[config.mk]
export PLATFORM = ihp-sg13g2
export DESIGN_NAME = count_arbiter
export DESIGN_NICKNAME = d
export VERILOG_FILES = /design/src/rtl/count_arbiter.sv
export SDC_FILE = /design/constraint.sdc
export NUM_CORES = 1
export LEC_CHECK = 0
export BUFFER_PORTS_ARGS = -buffer_cell sg13g2_buf_2
export CAP_MARGIN = 20
export CORE_ASPECT_RATIO = 1.25
export CORE_UTILIZATION = 42
export CTS_CLUSTER_SIZE = 5
export DETAILED_ROUTE_END_ITERATION = 8
export PLACE_DENSITY = 0.74
export SYNTH_ARGS = -nofsm -noshare
export SYNTH_HDL_FRONTEND = slang
export SYNTH_SLANG_ARGS = --single-unit
[constraint.sdc]
create_clock -name clk -period 1 [get_ports clk]
set_input_delay 0.1 -clock clk [delete_from_list [all_inputs] [get_ports clk]]
set_output_delay 0.1 -clock clk [all_outputs]
set_load 0.05 [all_outputs]
[src/rtl/count_arbiter.sv]
// Round-robin arbiter sharing one tri-state up-counter between two clients.
// Each grant advances the counter STEPS counts, then reads Q back to the winner.
module count_arbiter #(
   parameter int WIDTH  = 16,
   parameter int STEPS  = 4,
   parameter int STEP_W = 8
) (
   input  logic             clk,
   input  logic             reset,
   input  logic [1:0]       req,
   output logic [1:0]       gnt,
   output logic [1:0]       done,
   output logic [WIDTH-1:0] rd_data,
   output logic             wrapped,
   output logic             cnt_n_cen,
   output logic             cnt_n_op_en,
   input  logic [WIDTH-1:0] cnt_q,
   input  logic             cnt_rel,
   output logic [1:0]       o_dbg_state
);

   // Handshake: a client holds req high; it owns the counter while gnt[i] is high,
   // and done[i] pulses for one cycle with rd_data/wrapped valid. req is only
   // sampled in IDLE, so dropping or changing it mid-transaction has no effect.
   typedef enum logic [1:0] {
      IDLE   = 2'd0,
      COUNT  = 2'd1,
      SETTLE = 2'd2,
      DONE   = 2'd3
   } state_t;

   state_t            r_state;
   state_t            w_next;
   logic [STEP_W-1:0] r_step;
   logic [STEP_W-1:0] w_step_nxt;
   logic              r_last;
   logic              w_last_nxt;
   logic [1:0]        r_gnt;
   logic [1:0]        w_gnt_nxt;
   logic [1:0]        r_done;
   logic [1:0]        w_done_nxt;
   logic [WIDTH-1:0]  r_rd_data;
   logic [WIDTH-1:0]  w_rd_nxt;
   logic              r_wrapped;
   logic              w_wrap_nxt;
   logic              r_n_cen;
   logic              w_n_cen_nxt;
   logic              r_n_op_en;
   logic              w_n_op_en_nxt;
   logic              w_start;
   logic              w_win;

   assign w_start = (r_state == IDLE) && (req != 2'b00);
   // On contention the client that was not granted last wins; r_last resets to 1 so client 0 goes first.
   assign w_win   = (req == 2'b11) ? ~r_last : req[1];

   always_ff @(posedge clk or negedge reset) begin
      if (!reset) begin
         r_state   <= IDLE;
         r_step    <= '0;
         r_last    <= 1'b1;
         r_gnt     <= 2'b00;
         r_done    <= 2'b00;
         r_rd_data <= '0;
         r_wrapped <= 1'b0;
         r_n_cen   <= 1'b1;
         r_n_op_en <= 1'b1;
      end else begin
         r_state   <= w_next;
         r_step    <= w_step_nxt;
         r_last    <= w_last_nxt;
         r_gnt     <= w_gnt_nxt;
         r_done    <= w_done_nxt;
         r_rd_data <= w_rd_nxt;
         r_wrapped <= w_wrap_nxt;
         r_n_cen   <= w_n_cen_nxt;
         r_n_op_en <= w_n_op_en_nxt;
      end
   end

   always_comb begin
      w_next = r_state;
      case (r_state)
         IDLE:    if (w_start) w_next = COUNT;
         COUNT:   if (r_step == STEP_W'(1)) w_next = SETTLE;
         SETTLE:  w_next = DONE;
         DONE:    w_next = IDLE;
         default: w_next = IDLE;
      endcase
   end

   // Outputs are decoded from the next state so every pin comes straight from a flop.
   always_comb begin
      w_step_nxt    = r_step;
      w_last_nxt    = r_last;
      w_gnt_nxt     = r_gnt;
      w_done_nxt    = 2'b00;
      w_rd_nxt      = r_rd_data;
      w_wrap_nxt    = r_wrapped;
      w_n_cen_nxt   = (w_next != COUNT);
      w_n_op_en_nxt = (w_next != SETTLE);
      case (r_state)
         IDLE: begin
            if (w_start) begin
               w_gnt_nxt  = w_win ? 2'b10 : 2'b01;
               w_last_nxt = w_win;
               w_step_nxt = STEP_W'(STEPS);
               w_wrap_nxt = 1'b0;
            end
         end
         COUNT: begin
            w_step_nxt = r_step - STEP_W'(1);
            if (cnt_rel) w_wrap_nxt = 1'b1;
         end
         SETTLE: begin
            w_rd_nxt   = cnt_q;
            w_done_nxt = r_gnt;
            if (cnt_rel) w_wrap_nxt = 1'b1;
         end
         DONE: begin
            w_gnt_nxt = 2'b00;
         end
         default: begin
            w_gnt_nxt = 2'b00;
         end
      endcase
   end

   assign gnt         = r_gnt;
   assign done        = r_done;
   assign rd_data     = r_rd_data;
   assign wrapped     = r_wrapped;
   assign cnt_n_cen   = r_n_cen;
   assign cnt_n_op_en = r_n_op_en;
   assign o_dbg_state = r_state;

endmodule

# After elaboration in Yosys (flattened, before gate mapping)
# Index checks and enable logic that the tools add are counted.
# Widths: inputs -> output; s select.
dict set report op_classes {
  add_sub_neg 1
  n_mul 0
  div_mod_pow 0
  n_lt_le_gt_ge 0
  n_eq_ne 9
  shifts 0
  mux 13
  n_bitwise 1
  reduce_logical 11
}
# operator count
set op_table {}
lappend op_table {{$pmux 8 s2} 1}
lappend op_table {{$mux 2} 5}
lappend op_table {{$eq 8x1->1 const B} 1}
lappend op_table {{$mux 8} 1}
lappend op_table {{$pmux 2 s4} 1}
lappend op_table {{$reduce_bool 2->1} 4}
lappend op_table {{$sub 8x1->8 const B} 1}
lappend op_table {{$eq 2x2->1 const B} 3}
lappend op_table {{$reduce_and 2->1} 3}
lappend op_table {{$ne 2x1->1 const B} 2}
lappend op_table {{$ne 2x2->1 const B} 2}
lappend op_table {{$pmux 2 s2} 1}
lappend op_table {{$mux 1} 3}
lappend op_table {{$reduce_and 3->1} 1}
lappend op_table {{$eq 2x1->1 const B} 1}
lappend op_table {{$logic_not 2->1} 1}
lappend op_table {{$pmux 1 s2} 1}
lappend op_table {{$reduce_or 2->1} 1}
lappend op_table {{$logic_and 1x1->1} 1}
lappend op_table {{$not 1->1} 1}
dict set report word_totals {
  ff_bits 34
  latch_bits 0
  ram_bits 0
  romBits 0
  inputBits 21
  output_inout_bits 25
  mem_count 0
}

# Logic depth before layout (Yosys ltp)
# Gate-level depths: netlist of run 1.
dict set report depth {
  word_depth 5
  ltp_mapped 5
  mapped_depth_nobuf 4
}

# Worst setup path before layout of run 1
# Ideal clock, no wire load.
dict set report synth_path {
  kind {register to register}
  startpoint {register r_state[0] (netlist: o_dbg_state[0])}
  endpoint {register r_step[7]}
  setup_time_ps 122
  t_arrival_ps 1031
  required_ps 878
  setup_slack_ps -152
  path_stages_with_launch 6
  n_path_buf 1
  cell_sequence {dfrbpq_1 -> buf_8 -> nor2b_2 -> nand3b_1 -> nor3_2 -> mux2_1}
}
dict set report synth_via {
  elab_chain_cells 4
  elab_cells_between_ends 7
  classes_between {eq/ne (2); mux (1); reduce/logical (4)}
}
# item line_no
set synth_lines {}
lappend synth_lines {{start: declaration} 32} ;# state_t r_state;
lappend synth_lines {{start signal: assignment} 69} ;# r_state <= w_next;
lappend synth_lines {{$logic_not 2->1} {53, 102}}
lappend synth_lines {{$logic_and 1x1->1} 53} ;# assign w_start = (r_state == IDLE) && (req != 2'b00);
lappend synth_lines {{$ne 2x2->1 (no line)} -}
lappend synth_lines {{$reduce_and 2->1 (no line)} -}
lappend synth_lines {{end signal: assignment} 70} ;# r_step <= w_step_nxt;
lappend synth_lines {{end: declaration} 34} ;# logic [STEP_W-1:0] r_step;
# Parallel ways exist; a longest one is shown, timed or not.
# A chain may end at the register's enable or synchronous reset.

# Final worst setup path of run 1
dict set report layout_path {
  startpoint {register r_step[3]}
  endpoint {register r_step[7]}
}
dict set report layout_via {
  elab_chain_cells 2
}
# item line_no
set layout_lines {}
lappend layout_lines {{$sub 8x1->8} 112} ;# w_step_nxt = r_step - STEP_W'(1);
lappend layout_lines {{$pmux 8 s2} 102} ;# case (r_state)
# Every way passes these cells.

==> results.md, run 1 <==
* Status: finished, final reports clean
* Largest family of logic cells by synthesized area: simple AND/OR/NAND/NOR gates
* Max Cap Viol at 0
* Commonest cells in the netlist: dfrbpq_1 (34), mux2_1 (19), inv_1 (9)
* Area share of the largest cell type after synthesis at 0.641
* Pleak at 173 nW
* Seq/Total Area, Yosys at 0.641
* Hold Path Class: primary input to register
* Simple logic cell fraction of the synthesized area at 0.144
* Psw at 0.00112 W
* Hold Crit Start: cnt_rel
* Slew HR at 0.912
* CTS Hold Buffers Added at 0
* Start of the worst register-to-register path: r_step[3]$_DFFE_PN0P_
* Synth area leader: dfrbpq_1
* Metal3 wire len at 1780 um
* P_int at 0.00313 W
* Placed Instances at 173
* Antenna-violating nets left at 0
* Pin count of the biggest net entering global routing at 9
* Post-detail-place hpwl at 3780 um
* First-pass GRT wire length at 7520 um
* Synth cell types at 24
* Max-fanout violation count at 0
* Cell count of the worst hold path at 3
* # Taps at 0
* Worst Setup End Kind: register
* Longest Clk Path Bufs at 2
* Grt ovf at 0
* Die width at 105 um
* All-Layer GR Usage at 0.0555
* Logic pwr share at 0.246
* Cell area after layout at 0.00330 sq mm
* Max Slew Vio Count at 0
* Yosys reg bits at 34
* Synth-to-Final Area Change at 26.9%
* Max Fclk at 1070 MHz
* DRT Wirelength at 4800 um
* Place WS at 0.0219 ns
* Wire length on Metal4 at 81 um
* Hold Slack at 0.0671 ns
* Worst Path Required at 1.11 ns
* Via count at 1063
* H-tree level count at 3
* GP Congestion at 0.472
* Skew final at 0.00653 ns
* XOR/XNOR share of the synthesized area at 0
* Height of the die at 123 um
* TritonRoute pass-1 iters at 4
* Fin cells at 191
* Hold endpoint: wrapped$_DFFE_PN0P_
* Final layout net count at 207
* Power per cell area at 1290 mW/mm^2
* Starting Density at 0.446
* Clk pwr share at 0.162
* Dominant synthesized flop cell: dfrbpq_1
* Core area at 0.00583 sq mm
* Reg-to-Reg End: r_step[7]$_DFFE_PN0P_
* Num CTS Buffers at 9
* Worst r2r path cells at 5
* Final setup fails at 0
* Sw frac at 0.263
* Wire length on Metal2 at 2940 um
* Io pins at 46
* Final Hold Fails at 0
* Final worst path period share at 0.938
* Critical-path maximum fanout at 4
* Clock-pin slew on the worst setup and hold paths at 0.04 ns
* DR WL/cell at 25.1 um
* Drt initial violations at 49
* ANT cells at 0
* Power Total at 0.00425 W
* CTS root buf: buf_4
* Top post-synthesis cells by area: dfrbpq_1 (64%), mux2_1 (13%), o21ai_1 (2.8%), nand2b_1 (2.4%), nor2_1 (2.2%)
* Die area at 0.0130 sq mm
* Placement Cell Area at 0.00308 sq mm
* Synth Net Count at 137
* Core Rows at 22
* Crit path launch type: register
* Reg power frac at 0.593
* Sinks on Clock Net at 34
* Count leader, synth: dfrbpq_1
* CP arrival at 1.05 ns
* Initial antenna violation count at 0
* Vias per std cell at 5.57
* Complex-gate fraction of the synthesized area at 0.0482
* Mapped Cells at 116
* CTS tree: built
* Critical path class: register to register
* Remaining DRCs at 0
* Share of post-route cells with drive strength above 1 at 0.351
* Flop-to-flop setup slack at 0.06 ns
* Synth Area per Inst at 22.4 sq um
* Slew @ Worst Pin at 0.221 ns
* Mux cell area share after synthesis at 0.133
* Clk Latency, worst-skew pair at 0.22 ns
* Worst setup margin at 0.0616 ns
* Port Buf Inserts at 45
* Synth warn at 1
* Synthesized area at 0.00260 sq mm
* Tmin final at 0.938 ns
* Max VDD drop at 6.41 mV
* Vias in the first global route at 1107
==> per-layer routing <==
metal,up-vias,GRT usage,share of wire
Metal1,574,-,-
Metal2,471,0.153,0.61
Metal3,18,0.0771,0.37
Metal4,0,0,0.017
Metal5,-,0,0
==> sequential cells by signal, summed over array words and instances, names as in the netlist <==
name	count
cnt_n_cen	1
cnt_n_op_en	1
done	2
gnt	2
o_dbg_state	2
r_last	1
r_step	8
rd_data	16
wrapped	1
==> layout by cell type, fill, tap and decap left out <==
master,n
or2_1,1
buf_1,14
mux2_1,19
nor3_2,2
o21ai_1,8
and4_1,1
buf_4,11
nand3b_1,3
nand2_1,4
nand2b_1,7
dfrbpq_1,32
buf_2,47
a21oi_1,3
dfrbpq_2,2
nor2_1,8
a21o_1,2
inv_1,15
nand4_1,1
and2_1,2
nor2b_1,1
nor3_1,3
nor4_2,2
nor2_2,1
nor2b_2,2
==> final cells by class <==
type / instances / area, sq um
clock inverter: 6 / 32.7
multi-input combinational: 70 / 860
fill: 334 / 2530
clock buffer: 10 / 138
sequential: 34 / 1670
inverter: 9 / 49.0
timing repair buffer: 62 / 550
==> power groups by stage <==
| stage | Sequential (W) | Clock (W) | Combinational, W |
|---|---|---|---|
| after floorplan | 0.00278 | 0 | 0.000462 |
| after global placement | 0.00252 | 0 | 0.000999 |
| final | 0.00252 | 0.000686 | 0.00104 |
| after detailed placement | 0.00254 | 0 | 0.00101 |
| after CTS | 0.00251 | 0.000708 | 0.00103 |
| after global routing | 0.00255 | 0.000760 | 0.00113 |
==> logic make-up after synthesis <==
family / count (synthesis)
compound gates: 13
simple gates: 38
buf+inv: 12
flops: 34
mux: 19
==> worst max-delay path, cell delays in order (launching register included) <==
cell	delay, ns
dfrbpq_1	0.21
nor4_2	0.17
nand3b_1	0.12
buf_4	0.10
nor3_2	0.07
mux2_1	0.17
==> worst max-delay path by stage <==
stage / startpoint / slack, ns / to / cells after the start
6_report: r_step[3]$_DFFE_PN0P_ / 0.06 / r_step[7]$_DFFE_PN0P_ / 5
5_1_grt: r_step[1]$_DFFE_PN0P_ / -0.01 / r_step[7]$_DFFE_PN0P_ / 5
4_1_cts: r_step[2]$_DFFE_PN0P_ / 0.03 / r_step[7]$_DFFE_PN0P_ / 4
3_5_place_dp: r_step[2]$_DFFE_PN0P_ / 0.02 / r_step[7]$_DFFE_PN0P_ / 4
3_3_place_gp: r_step[2]$_DFFE_PN0P_ / 0.05 / r_step[7]$_DFFE_PN0P_ / 4
2_1_floorplan: o_dbg_state[0]$_DFF_PN0_ / -0.05 / r_step[7]$_DFFE_PN0P_ / 5
==> repair_timing <==
| action | 4_1_cts | 5_1_grt |
|---|---|---|
| setup buffers | 0 | 2 |
| gates resized for setup | 0 | 4 |
| endpoints found under the setup margin | 0 | 18 |
==> metrics by stage <==
step | utilization | setup TNS [ns]
after floorplan | - | -0.0762
after global placement | 0.529 | 0
after detailed placement | 0.529 | 0
after CTS | 0.559 | 0
after global routing | 0.566 | -0.0150
final | 0.566 | 0
(Power assumes the default switching activity.)
==> run 2, diff against run 1 <==
--- a/config.mk
+++ b/config.mk
@@ -12,6 +12,7 @@
 export CTS_CLUSTER_SIZE = 5
 export DETAILED_ROUTE_END_ITERATION = 8
 export PLACE_DENSITY = 0.74
+export SLEW_MARGIN = 20
 export SYNTH_ARGS = -nofsm -noshare
 export SYNTH_HDL_FRONTEND = slang
 export SYNTH_SLANG_ARGS = --single-unit
==> constraint.sdc (replaced) <==
create_clock -name clk -period 0.9 [get_ports clk]
set_input_delay 0.09 -clock clk [delete_from_list [all_inputs] [get_ports clk]]
set_output_delay 0.09 -clock clk [all_outputs]
set_load 0.05 [all_outputs]
==> results.md, run 2 (same netlist as run 1, synthesis figures left out) <==
* Status: finished, violations left
* Failing checks: negative setup slack
* Grt ovf at 0
* Fin cells at 196
* Drt initial violations at 84
* Share of post-route cells with drive strength above 1 at 0.378
* Longest Clk Path Bufs at 2
* CP arrival at 1.02 ns
* Critical path class: register to register
* Post-detail-place hpwl at 3770 um
* Reg-to-Reg End: r_step[7]$_DFFE_PN0P_
* # Taps at 0
* Final Hold Fails at 0
* Power per cell area at 1410 mW/mm^2
* Max reg flops at 16
* Clk Latency, worst-skew pair at 0.22 ns
* Remaining DRCs at 0
* Initial antenna violation count at 0
* TritonRoute pass-1 iters at 4
* Final layout net count at 213
* Synth-to-Final Area Change at 31.0%
* Max Cap Viol at 0
* Sinks on Clock Net at 34
* Critical-path maximum fanout at 4
* Port Buf Inserts at 45
* ANT cells at 0
* CTS tree: built
* Reg power frac at 0.580
* Core area at 0.00583 sq mm
* DRT Wirelength at 4990 um
* Slew @ Worst Pin at 0.222 ns
* Starting Density at 0.446
* Worst r2r path cells at 5
* First-pass GRT wire length at 7600 um
* Hold Path Class: primary input to register
* Placed Instances at 178
* Fin util at 0.584
* Worst Setup End Kind: register
* Vias per std cell at 5.33
* Worst setup margin at -0.0117 ns
* Fillers at 301
* Crit path launch type: register
* H-tree level count at 3
* CTS Hold Buffers Added at 0
* DR WL/cell at 25.4 um
* Tmin final at 0.912 ns
* GP Congestion at 0.474
* Core Rows at 22
* Vias in the first global route at 1086
* CTS root buf: buf_4
* Antenna-violating nets left at 0
* Max Slew Vio Count at 0
* Pleak at 176 nW
* Start of the worst register-to-register path: r_step[3]$_DFFE_PN0P_
* Clock-pin slew on the worst setup and hold paths at 0.04 ns
* Max VDD drop at 10.5 mV
* Commonest non-fill, non-tap cell in the layout: buf_2
* Max-fanout violation count at 0
* Clk pwr share at 0.155
* Cell count of the worst hold path at 3
* P_int at 0.00354 W
* Die area at 0.0130 sq mm
* Logic pwr share at 0.265
* Height of the die at 123 um
* RSZ-0062 raised after global routing: yes
* Flop-to-flop setup slack at -0.01 ns
* Final setup fails at 2
* Most frequent cells in the layout: buf_2 (47), dfrbpq_1 (30), mux2_1 (19)
* Slew HR at 0.911
* Max Fclk at 1100 MHz
* Hold Crit Start: cnt_rel
* Psw at 0.00127 W
* Num CTS Buffers at 9
* Final worst path period share at 1.01
* Pin count of the biggest net entering global routing at 9
* Hold endpoint: wrapped$_DFFE_PN0P_
* Via count at 1045
* Skew final at 0.00646 ns
* Worst Path Required at 1.01 ns
* Io pins at 46
* All-Layer GR Usage at 0.0553
* Sw frac at 0.263
* Hold Slack at 0.0536 ns
* Die width at 105 um
[run 2: area by class of cell]
cell class | instances | area (sq um) | share of cell area
inverter | 9 | 49.0 | 0.0144
sequential | 34 | 1670 | 0.491
clock inverter | 6 | 32.7 | 0.00959
timing repair buffer | 68 | 651 | 0.191
clock buffer | 9 | 131 | 0.0384
multi-input combinational | 70 | 869 | 0.255
[run 2: critical path: stages, from the launching register on]
cell and delay (ns):
dfrbpq_2 0.19, nor4_2 0.15, nand3b_1 0.12, buf_4 0.11, nor3_2 0.07, mux2_1 0.17
[run 2: stage by stage]
| step | power (W) | TNS (ns) | instance area, sq um | setup WS (ns) |
|---|---|---|---|---|
| 5_1_grt | 0.00505 | -0.145 | 3410 | -0.0625 |
| 2_1_floorplan | 0.00360 | -0.318 | 2610 | -0.149 |
| 3_3_place_gp | 0.00396 | -0.0133 | 3140 | -0.0133 |
| 6_report | 0.00480 | -0.0199 | 3410 | -0.0117 |
| 3_5_place_dp | 0.00400 | -0.436 | 3140 | -0.0473 |
| 4_1_cts | 0.00477 | -0.00429 | 3330 | -0.00429 |
[run 2: worst max path at each step]
stage / startpoint / end / slack [ns] / depth (start not counted)
floorplan: o_dbg_state[0]$_DFF_PN0_ / r_step[7]$_DFFE_PN0P_ / -0.15 / 5
global placement: r_step[3]$_DFFE_PN0P_ / r_step[7]$_DFFE_PN0P_ / -0.01 / 4
detailed placement: r_step[3]$_DFFE_PN0P_ / r_step[7]$_DFFE_PN0P_ / -0.05 / 4
CTS: r_step[3]$_DFFE_PN0P_ / r_step[7]$_DFFE_PN0P_ / -0.004 / 5
global route: r_step[3]$_DFFE_PN0P_ / r_step[7]$_DFFE_PN0P_ / -0.06 / 5
finish: r_step[3]$_DFFE_PN0P_ / r_step[7]$_DFFE_PN0P_ / -0.01 / 5
[run 2: power groups by stage]
stage	logic, W	clock network [W]	registers (W)
2_1_floorplan	0.000513	0	0.00308
3_3_place_gp	0.00118	0	0.00278
3_5_place_dp	0.00121	0	0.00280
4_1_cts	0.00123	0.000771	0.00278
5_1_grt	0.00138	0.000845	0.00282
6_report	0.00127	0.000745	0.00279
[run 2: routing by layer]
| layer | wire (um) | global-route usage |
|---|---|---|
| Metal2 | 3160 | 0.155 |
| Metal3 | 1780 | 0.0745 |
| Metal4 | 47 | 0 |
| Metal5 | 0 | 0 |
[run 2: repair_timing]
action	CTS	global route
gates cloned	0	0
setup buffers	1	2
setup endpoints to repair	17	23
pin swaps	2	3
endpoints found under the hold margin	0	0
resized for setup	3	10
